### src/rtl/alu_pkg.sv
// Shared definitions for the ALU slice chain and the shift-and-add multiply sequencer.
package alu_pkg;

  localparam logic [3:0] ALU_S_ADD    = 4'b1001;
  localparam logic [3:0] ALU_S_PASS_A = 4'b1111;
  localparam logic       ALU_M_ARITH  = 1'b0;
  localparam logic       ALU_M_LOGIC  = 1'b1;

  typedef logic [1:0] state_t;
  localparam state_t ST_IDLE = 2'd0;
  localparam state_t ST_STEP = 2'd1;
  localparam state_t ST_DONE = 2'd2;

  function automatic int cnt_width(input int w);
    return $clog2(w + 1);
  endfunction

endpackage

### src/rtl/alu_mul_sequencer.sv
// Shift-and-add multiplier control around an external 4-bit ALU slice chain.
// One partial-product step per cycle; product is {AR, MQ}.
module alu_mul_sequencer
  import alu_pkg::*;
#(
  parameter int   W        = 36,
  parameter logic CIN_NONE = 1'b0
) (
  input  logic           clk,
  input  logic           reset_n,
  input  logic           start_valid,
  output logic           start_ready,
  input  logic [W-1:0]   multiplicand,
  input  logic [W-1:0]   multiplier,
  output logic [3:0]     alu_s,
  output logic           alu_m,
  output logic           alu_cin,
  output logic [W-1:0]   alu_a,
  output logic [W-1:0]   alu_b,
  input  logic [W-1:0]   alu_f,
  input  logic           alu_cout,
  output logic           result_valid,
  input  logic           result_ready,
  output logic [2*W-1:0] product,
  output logic           busy
);

  localparam int               CNT_W    = cnt_width(W);
  localparam logic [CNT_W-1:0] CNT_LOAD = CNT_W'(W);

  state_t           state_q, state_d;
  logic [W-1:0]     ar_q, ar_d;
  logic [W-1:0]     mq_q, mq_d;
  logic [W-1:0]     br_q, br_d;
  logic [CNT_W-1:0] cnt_q, cnt_d;
  logic             add_step;
  logic             carry;

  // Only a STEP with MQ[0] set adds; every other cycle the chain passes A through.
  always_comb begin
    add_step = (state_q == ST_STEP) && mq_q[0];
    alu_s    = add_step ? ALU_S_ADD : ALU_S_PASS_A;
    alu_m    = add_step ? ALU_M_ARITH : ALU_M_LOGIC;
    alu_cin  = CIN_NONE;
    carry    = add_step & alu_cout;
  end

  always_comb begin
    state_d = state_q;
    ar_d    = ar_q;
    mq_d    = mq_q;
    br_d    = br_q;
    cnt_d   = cnt_q;
    case (state_q)
      ST_IDLE: begin
        if (start_valid) begin
          br_d    = multiplicand;
          mq_d    = multiplier;
          ar_d    = '0;
          cnt_d   = CNT_LOAD;
          state_d = ST_STEP;
        end
      end
      ST_STEP: begin
        // Carry-out lands in AR's MSB, so the 2W-bit product never overflows.
        {ar_d, mq_d} = {carry, alu_f, mq_q[W-1:1]};
        cnt_d        = cnt_q - CNT_W'(1);
        if (cnt_q == CNT_W'(1)) state_d = ST_DONE;
      end
      ST_DONE: begin
        if (result_ready) state_d = ST_IDLE;
      end
      default: state_d = ST_IDLE;
    endcase
  end

  always_ff @(posedge clk) begin
    if (!reset_n) begin
      state_q <= ST_IDLE;
      ar_q    <= '0;
      mq_q    <= '0;
      br_q    <= '0;
      cnt_q   <= '0;
    end else begin
      state_q <= state_d;
      ar_q    <= ar_d;
      mq_q    <= mq_d;
      br_q    <= br_d;
      cnt_q   <= cnt_d;
    end
  end

  assign start_ready  = (state_q == ST_IDLE);
  assign busy         = (state_q == ST_STEP);
  assign result_valid = (state_q == ST_DONE);
  assign product      = {ar_q, mq_q};
  assign alu_a        = ar_q;
  assign alu_b        = br_q;

endmodule
### config.mk
export PLATFORM = ihp-sg13g2
export DESIGN_NAME = alu_mul_sequencer
export DESIGN_NICKNAME = d
export VERILOG_FILES = /design/src/rtl/alu_pkg.sv /design/src/rtl/alu_mul_sequencer.sv
export SDC_FILE = /design/constraint.sdc
export NUM_CORES = 1
export LEC_CHECK = 0
export ABC_CLOCK_PERIOD_IN_PS = 1360
export BUFFER_PORTS_ARGS = -buffer_cell sg13g2_buf_4
export CORE_MARGIN = 20
export CORE_UTILIZATION = 40
export CTS_CLUSTER_SIZE = 5
export DETAILED_ROUTE_END_ITERATION = 10
export GPL_TIMING_DRIVEN = 0
export HOLD_SLACK_MARGIN = 0.15
export PLACE_DENSITY = 0.71
export SYNTH_ARGS = -nofsm -noshare
export SYNTH_HDL_FRONTEND = slang
export SYNTH_SLANG_ARGS = --single-unit
### constraint.sdc
create_clock -name clk -period 1.36 [get_ports clk]
set_input_delay 0.068 -clock clk [delete_from_list [all_inputs] [get_ports clk]]
set_output_delay 0.068 -clock clk [all_outputs]
set_load 0.05 [all_outputs]
==> flow_summary_export.csv, run 1 <==
group,metric,value,unit
sta,fin_hold_ws,0.260,ns
worst_setup_path,crit_arrival,1.55,ns
synthesis,synth_top_area_share,55.0,%
floorplan,std_cell_rows,41,
sta,final.setup.worst_slack,0.0586,ns
layout,final_area,18900,um2
clock_tree,max-clock-path-buffers,3,
placed_design,numPortBuffers,261,
worst_setup_path,timing.critical_path.from,"state_q[1]",
floorplan,die_area,40300,um2
worst_setup_path,critical_path.top_delay_family,"buffers and inverters",
worst_setup_path,path_max_fanout,7,
sta,timing.final.setup_violations,0,
layout,synthToLayoutAreaGrowth,82.6,%
sta,period_minus_slack,1.30,ns
detailed_routing,via_count,5906,
global_routing,grt-ovfl-total,0,
detailed_routing,route.antenna.remaining_nets,0,
placed_design,postPlaceCellArea,15300,um2
clock_tree,clk_latency,0.37,ns
floorplan,floorplan.die.width,201,um
power,report.power.total,11.9,mW
global_routing,grt_resource_usage_total,10.7,%
power,power_density,632,nW/um2
synthesis,syn_avg_cell_area,18.1,um2
worst_setup_path,max_stage_delay,0.40,ns
sta,drv_fanout,1,
layout,fill_cells,979,
placed_design,gp_congestion,0.597,
worst_setup_path,regToRegEndpoint,"mq_q[35]",
power,leakage,593,nW
worst_setup_path,timing.critical_path.cells,"buf_16 > nor2b_2 > buf_8 > buf_2 > mux2_1 > dlygate4sd3_1 > nor2_2 > nor3_1",
detailed_routing,vias_per_cell,5.00,
floorplan,tapcell.inserted,0,
detailed_routing,drt_iter0_markers,252,
floorplan,core,24800,um2
power,ir_drop_worst_vdd,0.00580,V
synthesis,synth_cell_types,31,
synthesis,yosys-top-cells-area,"dfrbpq_1, nor2_1, mux2_1, buf_8, buf_1",
detailed_routing,pre_antenna_drt_iters,4,
sta,fmax,0.768,GHz
worst_setup_path,reg2reg_setup_slack,0.06,ns
sta,worstMarginPinSlew,0.223,ns
status,failed_checks,"fanout limit",
clock_tree,ctsHtreeMaxLevel,5,
synthesis,ys.warnings.count,1,
floorplan,die_h,201,um
clock_tree,path_clk_slew,0.02,ns
detailed_routing,drc,0,
min_path,min-delay-start,"multiplicand[8]",
clock_tree,clock_tree_from_tritoncts,"done",
global_routing,wire_length_of_the_first_global_routing_pass,48.1,mm
sta,rsz0062_at_grt,"no",
worst_setup_path,critPathKind,"flip-flop to flip-flop",
min_path,worstHoldEndpoint,"alu_b[8]",
clock_tree,clock-sinks,116,
synthesis,synth_most_common_cell,"dfrbpq_1",
synthesis,synth_seq_cells,116,
placed_design,place_worst_setup_slack,-0.529,ns
worst_setup_path,critPathSlowestCell,"dlygate4sd3_1",
sta,clock_skew,0.00441,ns
synthesis,synth_area,10300,um2
detailed_routing,wl_final,32.8,mm
worst_setup_path,critical_path.reg2reg.startpoint,"state_q[1]",
clock_tree,cts_inserted_buffers,49,
synthesis,ys_seq_area_share,55.0,%
min_path,worst_hold_path_depth,4,
placed_design,placed_cells,995,
layout,finish.utilization,75.9,%
layout,layout-drive-gt1-share,32.5,%
worst_setup_path,worst_path_required,1.61,ns
sta,final.setup.tns,0,ns
floorplan,start_util,41.6,%
global_routing,grt_pass1_vias,6375,
global_routing,initial_antenna_violation_count,0,
worst_setup_path,worst-path-buf-inv,4,
worst_setup_path,cell_count_of_the_worst_reg_to_reg_path,8,
synthesis,post_synth_top_area_cell,"dfrbpq_1",
sta,maxSlewHeadroom,91.1,%
placed_design,dpl.hpwl,23.3,mm
run,drv_cap,0,
sta,slew_viol_final,0,
worst_setup_path,cp-end-kind,"flip-flop",
layout,finalNetCount,1284,
clock_tree,ctsRootBufferMaster,"buf_8",
worst_setup_path,setup.worst_path.start_class,"flip-flop",
synthesis,synth_common_cells,"dfrbpq_1, nor2_1, buf_1, a21oi_1, nand2_1",
detailed_routing,wl_per_cell,27.8,um
layout,layoutNonFillerInstCount,1181,
status,outcome,"complete, but fails checks",
synthesis,synthCells,572,
global_routing,grt_max_degree,17,
min_path,hold_path_class,"primary input to flip-flop",
sta,hold_viol_final,0,
sta,layout_worst_path_cycle_share,95.7,%
floorplan,top_level_ports,266,
synthesis,synth_flop_cell,"dfrbpq_1",
layout,n_antenna_cell,0,
metal layers:
metal / vias up / wire (um) / GRT usage [%] / part of all wire [%]
Metal5: - / 0 / 0 / 0
Metal3: 74 / 13700 / 16.2 / 42
Metal4: 0 / 428 / 0 / 1.3
Metal2: 2741 / 18700 / 28.1 / 57
Metal1: 3091 / - / - / -
kinds of logic after synthesis:
logic type | after synthesis | share of synthesized area, %
AO/OA/AOI/OAI | 80 | 7.68
XOR/XNOR | 2 | 0.281
buffers and inverters | 90 | 10.7
flip-flops | 116 | 55.0
multiplexers | 36 | 6.32
other | 2 | 0.140
AND/OR/NAND/NOR | 246 | 19.9
registers in the layout, indices dropped and copies added, names as in the netlist:
register	flops
state_q	2
alu_a	36
mq_q	36
alu_b	36
cnt_q	6
worst max-delay path by stage:
stage | endpoint | cells past startpoint | slack, ns
5_1_grt | state_q[1] | 7 | 0.001
4_1_cts | alu_s[2] | 10 | -0.05
6_report | mq_q[35] | 8 | 0.06
2_1_floorplan | alu_s[1] | 8 | 0.08
3_5_place_dp | alu_a[25] | 12 | -0.53
3_3_place_gp | alu_s[2] | 9 | 0.31
repair_timing:
action                                 4_1_cts  5_1_grt
setup endpoints to repair                  103       53
pin swaps                                    0        0
setup buffers                               11        5
resized for setup                           32       13
endpoints found under the hold margin      113        0
hold buffers                               114        0
layout by cell type (no fill, tap or decap), types with 2 or more instances in the layout:
master and n:
inv_1 13, mux2_1 36, buf_4 269, dlygate4sd3_1 114, nor2b_1 3, dfrbpq_2 2, buf_1 91, nor2_2 5
buf_16 19, dfrbpq_1 114, nand3b_1 3, a21oi_1 41, nor3_2 8, a22oi_1 35, nand3_1 39, tiehi 118
and3_1 2, nor3_1 29, o21ai_1 3, nor2_1 110, buf_8 50, xor2_1 2, nand2_1 39, buf_2 26
where the power goes:
group / total (mW) / internal, mW / switching [mW]
Combinational: 2.00 / 0.959 / 1.04
Sequential: 5.04 / 4.91 / 0.125
Clock: 4.89 / 3.51 / 1.38
Total: 11.9 / 9.38 / 2.55
area by class of cell:
type	count	area [um2]	area share (%)
clock buffers	49	1500	7.97
clock inverters	12	65.3	0.346
multi-input cells	364	3550	18.8
flip-flops and latches	116	5690	30.1
plain buffers	85	962	5.10
repair buffers	435	6240	33.1
inverters	1	5.44	0.0288
tie cells	119	864	4.58
worst reg2reg max path, stage by stage, from the launching register on:
cell and delay [ns]:
dfrbpq_2 0.20, buf_16 0.08, nor2b_2 0.06, buf_8 0.09
buf_2 0.09, mux2_1 0.16, dlygate4sd3_1 0.40, nor2_2 0.07
nor3_1 0.04
(Power assumes the default switching activity.)
==> run 2, diff against run 1 <==
- PLACE_DENSITY: 0.71 -> 0.66
==> run 2 against run 1 <==
- critical endpoint is now mq_q[15]
- register-to-register slack hardly changed
- largest cell class unchanged
- design area hardly changed
- critical path depth is 2 higher
- clock-buffer cell count stayed put
- clock power hardly changed
- the flow still finishes with violations (fanout limit)
- first-iteration DRC count is 9.9% lower
- hold slack better by 0.0021 ns
- cell count stayed put
- power hardly changed
==> flow_summary_export.csv, run 2 (synthesis gave the netlist of run 1 again) <==
group,metric,value,unit
layout,finalNetCount,1284,
worst_setup_path,reg2reg_setup_slack,0.06,ns
detailed_routing,pre_antenna_drt_iters,4,
clock_tree,clock_tree_from_tritoncts,"done",
placed_design,postPlaceCellArea,15300,um2
detailed_routing,drc,0,
sta,maxSlewHeadroom,90.9,%
worst_setup_path,path_max_fanout,8,
detailed_routing,wl_final,32.0,mm
global_routing,grt_max_degree,17,
global_routing,grt-ovfl-total,0,
sta,period_minus_slack,1.30,ns
floorplan,die_h,201,um
detailed_routing,routedLengthmetal2,18.6,mm
global_routing,initial_antenna_violation_count,0,
status,failed_checks,"fanout limit",
worst_setup_path,critical_path.reg2reg.startpoint,"state_q[1]",
power,power_density,632,nW/um2
detailed_routing,via_count,5906,
worst_setup_path,cp-end-kind,"flip-flop",
worst_setup_path,regToRegEndpoint,"mq_q[15]",
run,drv_cap,0,
floorplan,top_level_ports,266,
sta,timing.final.setup_violations,0,
sta,fin_hold_ws,0.262,ns
placed_design,gp_congestion,0.588,
sta,hold_viol_final,0,
placed_design,dpl.hpwl,23.5,mm
detailed_routing,vias_per_cell,5.00,
detailed_routing,route.antenna.remaining_nets,0,
worst_setup_path,setup.worst_path.start_class,"flip-flop",
detailed_routing,wl_metal4,384,um
sta,worstMarginPinSlew,0.227,ns
floorplan,tapcell.inserted,0,
sta,final.setup.worst_slack,0.0625,ns
sta,fmax,0.771,GHz
layout,synthToLayoutAreaGrowth,82.8,%
min_path,worstHoldEndpoint,"alu_b[12]",
clock_tree,clock-sinks,116,
power,ir_drop_worst_vdd,0.0383,V
detailed_routing,wl_per_cell,27.1,um
layout,n_antenna_cell,0,
layout,layout_common_cells,"buf_4, tiehi, dfrbpq_1, dlygate4sd3_1, nor2_1",
worst_setup_path,cell_count_of_the_worst_reg_to_reg_path,10,
clock_tree,cts_inserted_buffers,49,
clock_tree,clk_latency,0.37,ns
global_routing,wire_length_of_the_first_global_routing_pass,47.6,mm
layout,final_common_cell,"buf_4",
floorplan,std_cell_rows,41,
worst_setup_path,worst_path_required,1.60,ns
clock_tree,path_clk_slew,0.02,ns
min_path,worst_hold_path_depth,4,
sta,drv_fanout,1,
global_routing,grt_pass1_vias,6340,
sta,final.setup.tns,0,ns
worst_setup_path,crit_arrival,1.54,ns
layout,fill_cells,987,
min_path,min-delay-start,"multiplicand[12]",
power,leakage,592,nW
floorplan,die_area,40300,um2
clock_tree,ctsHtreeMaxLevel,5,
global_routing,grt_resource_usage_total,10.5,%
floorplan,core,24800,um2
clock_tree,max-clock-path-buffers,3,
floorplan,start_util,41.6,%
layout,layout-drive-gt1-share,32.3,%
sta,layout_worst_path_cycle_share,95.4,%
status,outcome,"complete, but fails checks",
worst_setup_path,critPathKind,"flip-flop to flip-flop",
detailed_routing,drt_iter0_markers,227,
floorplan,floorplan.die.width,201,um
sta,clock_skew,0.00639,ns
sta,slew_viol_final,0,
min_path,hold_path_class,"primary input to flip-flop",
detailed_routing,metal3_wl,13.0,mm
placed_design,numPortBuffers,261,
clock_tree,ctsRootBufferMaster,"buf_8",
placed_design,place_worst_setup_slack,-0.423,ns
layout,final_area,18900,um2
## run 2: cell types whose count changed in the layout (fill, tap and decap cells not counted)
cell | before | now
nor2_2 | 5 | 4
nor2_1 | 110 | 111
buf_4 | 269 | 265
buf_2 | 26 | 25
buf_1 | 91 | 93
buf_8 | 50 | 53
## run 2: area by class of cell
| class | count | area [um2] | area share [%] |
|---|---|---|---|
| timing repair buffer | 436 | 6270 | 33.2 |
| sequential | 116 | 5690 | 30.1 |
| multi-input combinational | 364 | 3540 | 18.8 |
| clock buffer | 49 | 1500 | 7.97 |
| buffer | 84 | 947 | 5.02 |
| tie | 119 | 864 | 4.57 |
| clock inverter | 12 | 65.3 | 0.346 |
| inverter | 1 | 5.44 | 0.0288 |
## run 2: layer usage
metal | vias to the layer above | global-route usage [%] | part of all wire, %
Metal1 | 3099 | - | -
Metal2 | 2739 | 28.1 | 58
Metal3 | 68 | 15.3 | 41
Metal4 | 0 | 0 | 1.2
Metal5 | - | 0 | 0
## run 2: repair_timing
| item | 4_1_cts | 5_1_grt |
|---|---|---|
| setup buffers | 9 | 8 |
| pin swaps | 0 | 1 |
| resized for setup | 36 | 4 |
| endpoints found under the hold margin | 113 | 0 |
| hold buffers | 114 | 0 |
| endpoints found under the setup margin | 106 | 49 |
| gates cloned | 0 | 0 |
## run 2: worst max-delay path, stage by stage (launching register included)
cell,delay [ns]
dfrbpq_2,0.20
buf_16,0.08
nor2b_2,0.06
buf_8,0.09
buf_2,0.07
buf_1,0.11
buf_8,0.10
buf_2,0.14
mux2_1,0.19
nor2_1,0.08
nor3_1,0.06
## run 2: worst max-delay path by stage
stage | from | endpoint | slack, ns
6_report | state_q[1] | mq_q[15] | 0.06
5_1_grt | state_q[1] | mq_q[15] | -0.002
4_1_cts | state_q[0] | alu_s[2] | -0.06
3_5_place_dp | state_q[1] | mq_q[32] | -0.42
3_3_place_gp | state_q[0] | alu_s[1] | 0.31
2_1_floorplan | state_q[0] | alu_s[1] | 0.08
## run 2: metrics by stage
step,util (%),power [mW],cells
4_1_cts,76.2,12.0,1177
5_1_grt,76.0,12.3,1181
6_report,76.0,11.9,1181
3_5_place_dp,61.6,6.79,995
3_3_place_gp,60.3,6.73,950
2_1_floorplan,-,6.07,689
## run 2: report_power, final
part / total, mW / internal (mW) / switching [mW]
clock network: 4.90 / 3.51 / 1.40
logic: 2.00 / 0.963 / 1.03
registers: 5.03 / 4.91 / 0.120
==> run 3, diff against run 2 <==
--- a/constraint.sdc
+++ b/constraint.sdc
@@ -3,2 +3,2 @@
 set_output_delay 0.068 -clock clk [all_outputs]
-set_load 0.05 [all_outputs]
+set_load 0.02 [all_outputs]
==> run 3 against run 2 <==
- the run still ends with fanout limit unresolved
- die area is the same
- global-route usage is essentially flat
- hold slack lost 0.0014 ns
- flip-flop and latch count is the same
- first-iteration DRC count grew 22%
- clock-buffer cell count is the same
- worst setup slack gained 0.0035 ns
- cell count shrank 0.42%
- core utilization shrank 0.20 points
- combinational power shrank 15%
- critical path depth shrank 1
- sequential power is essentially flat
==> flow_summary_export.csv, run 3 (synthesis gave the netlist of run 1 again) <==
group,metric,value,unit
status,outcome,"complete, but fails checks",
status,failed_checks,"fanout limit",
clock_tree,max-clock-path-buffers,3,
clock_tree,ctsHtreeMaxLevel,5,
layout,finalNetCount,1279,
worst_setup_path,worst-path-buf-inv,5,
worst_setup_path,reg2reg_setup_slack,0.07,ns
detailed_routing,drt_iter0_markers,276,
detailed_routing,vias_per_cell,5.01,
placed_design,dpl.hpwl,23.5,mm
floorplan,core,24800,um2
worst_setup_path,cp-end-kind,"flip-flop",
worst_setup_path,path_max_fanout,8,
floorplan,std_cell_rows,41,
clock_tree,ctsRootBufferMaster,"buf_8",
clock_tree,cts_inserted_buffers,49,
placed_design,numPortBuffers,261,
sta,final.setup.tns,0,ns
sta,rsz0062_at_grt,"no",
placed_design,place_worst_setup_slack,-0.423,ns
power,power_density,617,nW/um2
sta,timing.final.setup_violations,0,
floorplan,die_area,40300,um2
floorplan,start_util,41.6,%
detailed_routing,via_count,5889,
sta,slew_viol_final,0,
detailed_routing,wl_per_cell,27.1,um
layout,layout_common_cells,"buf_4, tiehi, dfrbpq_1, dlygate4sd3_1, nor2_1",
global_routing,grt_pass1_vias,6332,
detailed_routing,pre_antenna_drt_iters,4,
layout,layout-drive-gt1-share,32.0,%
sta,hold_viol_final,0,
layout,finish.utilization,75.8,%
placed_design,gp_congestion,0.588,
sta,layout_worst_path_cycle_share,95.1,%
power,leakage,592,nW
sta,period_minus_slack,1.29,ns
worst_setup_path,critPathKind,"flip-flop to flip-flop",
power,ir_drop_worst_vdd,0.0383,V
min_path,hold_path_class,"primary input to flip-flop",
sta,drv_fanout,1,
floorplan,tapcell.inserted,0,
sta,worstMarginPinSlew,0.255,ns
global_routing,grt-ovfl-total,0,
worst_setup_path,worst_path_required,1.60,ns
floorplan,top_level_ports,266,
worst_setup_path,timing.critical_path.cells,"buf_16 > nor2b_2 > buf_8 > buf_1 > buf_8 > buf_1 > mux2_1 > nor2_1 > nor3_1",
floorplan,floorplan.die.width,201,um
layout,final_common_cell,"buf_4",
sta,final.setup.worst_slack,0.0660,ns
global_routing,initial_antenna_violation_count,0,
clock_tree,clk_latency,0.37,ns
layout,n_antenna_cell,0,
global_routing,grt_max_degree,17,
clock_tree,path_clk_slew,0.02,ns
detailed_routing,drc,0,
floorplan,die_h,201,um
run,drv_cap,0,
sta,fin_hold_ws,0.261,ns
worst_setup_path,max_stage_delay,0.21,ns
sta,maxSlewHeadroom,89.8,%
layout,synthToLayoutAreaGrowth,82.3,%
worst_setup_path,critPathSlowestCell,"buf_1",
global_routing,grt_resource_usage_total,10.5,%
sta,fmax,0.773,GHz
clock_tree,clock-sinks,116,
worst_setup_path,setup.worst_path.start_class,"flip-flop",
clock_tree,clock_tree_from_tritoncts,"done",
worst_setup_path,critical_path.top_delay_family,"buffers and inverters",
detailed_routing,wl_final,31.8,mm
worst_setup_path,crit_arrival,1.53,ns
global_routing,wire_length_of_the_first_global_routing_pass,47.5,mm
detailed_routing,route.antenna.remaining_nets,0,
sta,clock_skew,0.00689,ns
## run 3: changes by cell type in the layout (fill, tap and decap cells not counted)
| cell | change |
|---|---|
| buf_4 | +2 |
| buf_8 | -1 |
| buf_2 | -6 |
## run 3: metrics by stage
step | power [mW] | std cells | instance area [um2]
4_1_cts | 11.7 | 1175 | 18900
3_5_place_dp | 6.49 | 995 | 15300
6_report | 11.6 | 1176 | 18800
5_1_grt | 12.0 | 1176 | 18800
3_3_place_gp | 6.43 | 950 | 15000
2_1_floorplan | 5.78 | 689 | 11200
## run 3: worst paths after layout
path / from / to / cells after the start
max reg2reg: state_q[1] / mq_q[20] / 9
max: state_q[1] / mq_q[20] / 9
min: multiplicand[12] / alu_b[12] / 4
min reg2reg: alu_b[6] / alu_b[6] / 2
## run 3: power by group
part / internal [mW] / switching, mW
logic: 0.948 / 0.737
clock network: 3.51 / 1.40
registers: 4.91 / 0.119
## run 3: timing repair
item / 4_1_cts / 5_1_grt
endpoints found under the hold margin: 113 / 0
endpoints found under the setup margin: 106 / 47
setup buffers: 8 / 4
cloned: 0 / 0
gates resized for setup: 31 / 6
hold buffers: 114 / 0
## run 3: cell type report
cell class                 instances  area, um2
sequential                       116       5690
multi-input combinational        364       3540
buffer                            85        960
timing repair buffer             430       6210
clock buffer                      49       1500
fill                            1003       6010
clock inverter                    12       65.3
tie                              119        864
inverter                           1       5.44
## run 3: worst register-to-register path: stages (launching register included)
cell and delay, ns:
dfrbpq_2 0.20, buf_16 0.09, nor2b_2 0.06, buf_8 0.09, buf_1 0.10, buf_8 0.10, buf_1 0.21, mux2_1 0.21
nor2_1 0.06, nor3_1 0.05
## run 3: metal layers
metal / up-vias / GRT usage [%] / wire length, um
Metal1: 3092 / - / -
Metal2: 2735 / 28.0 / 18500
Metal4: 0 / 0 / 300
Metal5: - / 0 / 0
Metal3: 62 / 15.3 / 13000
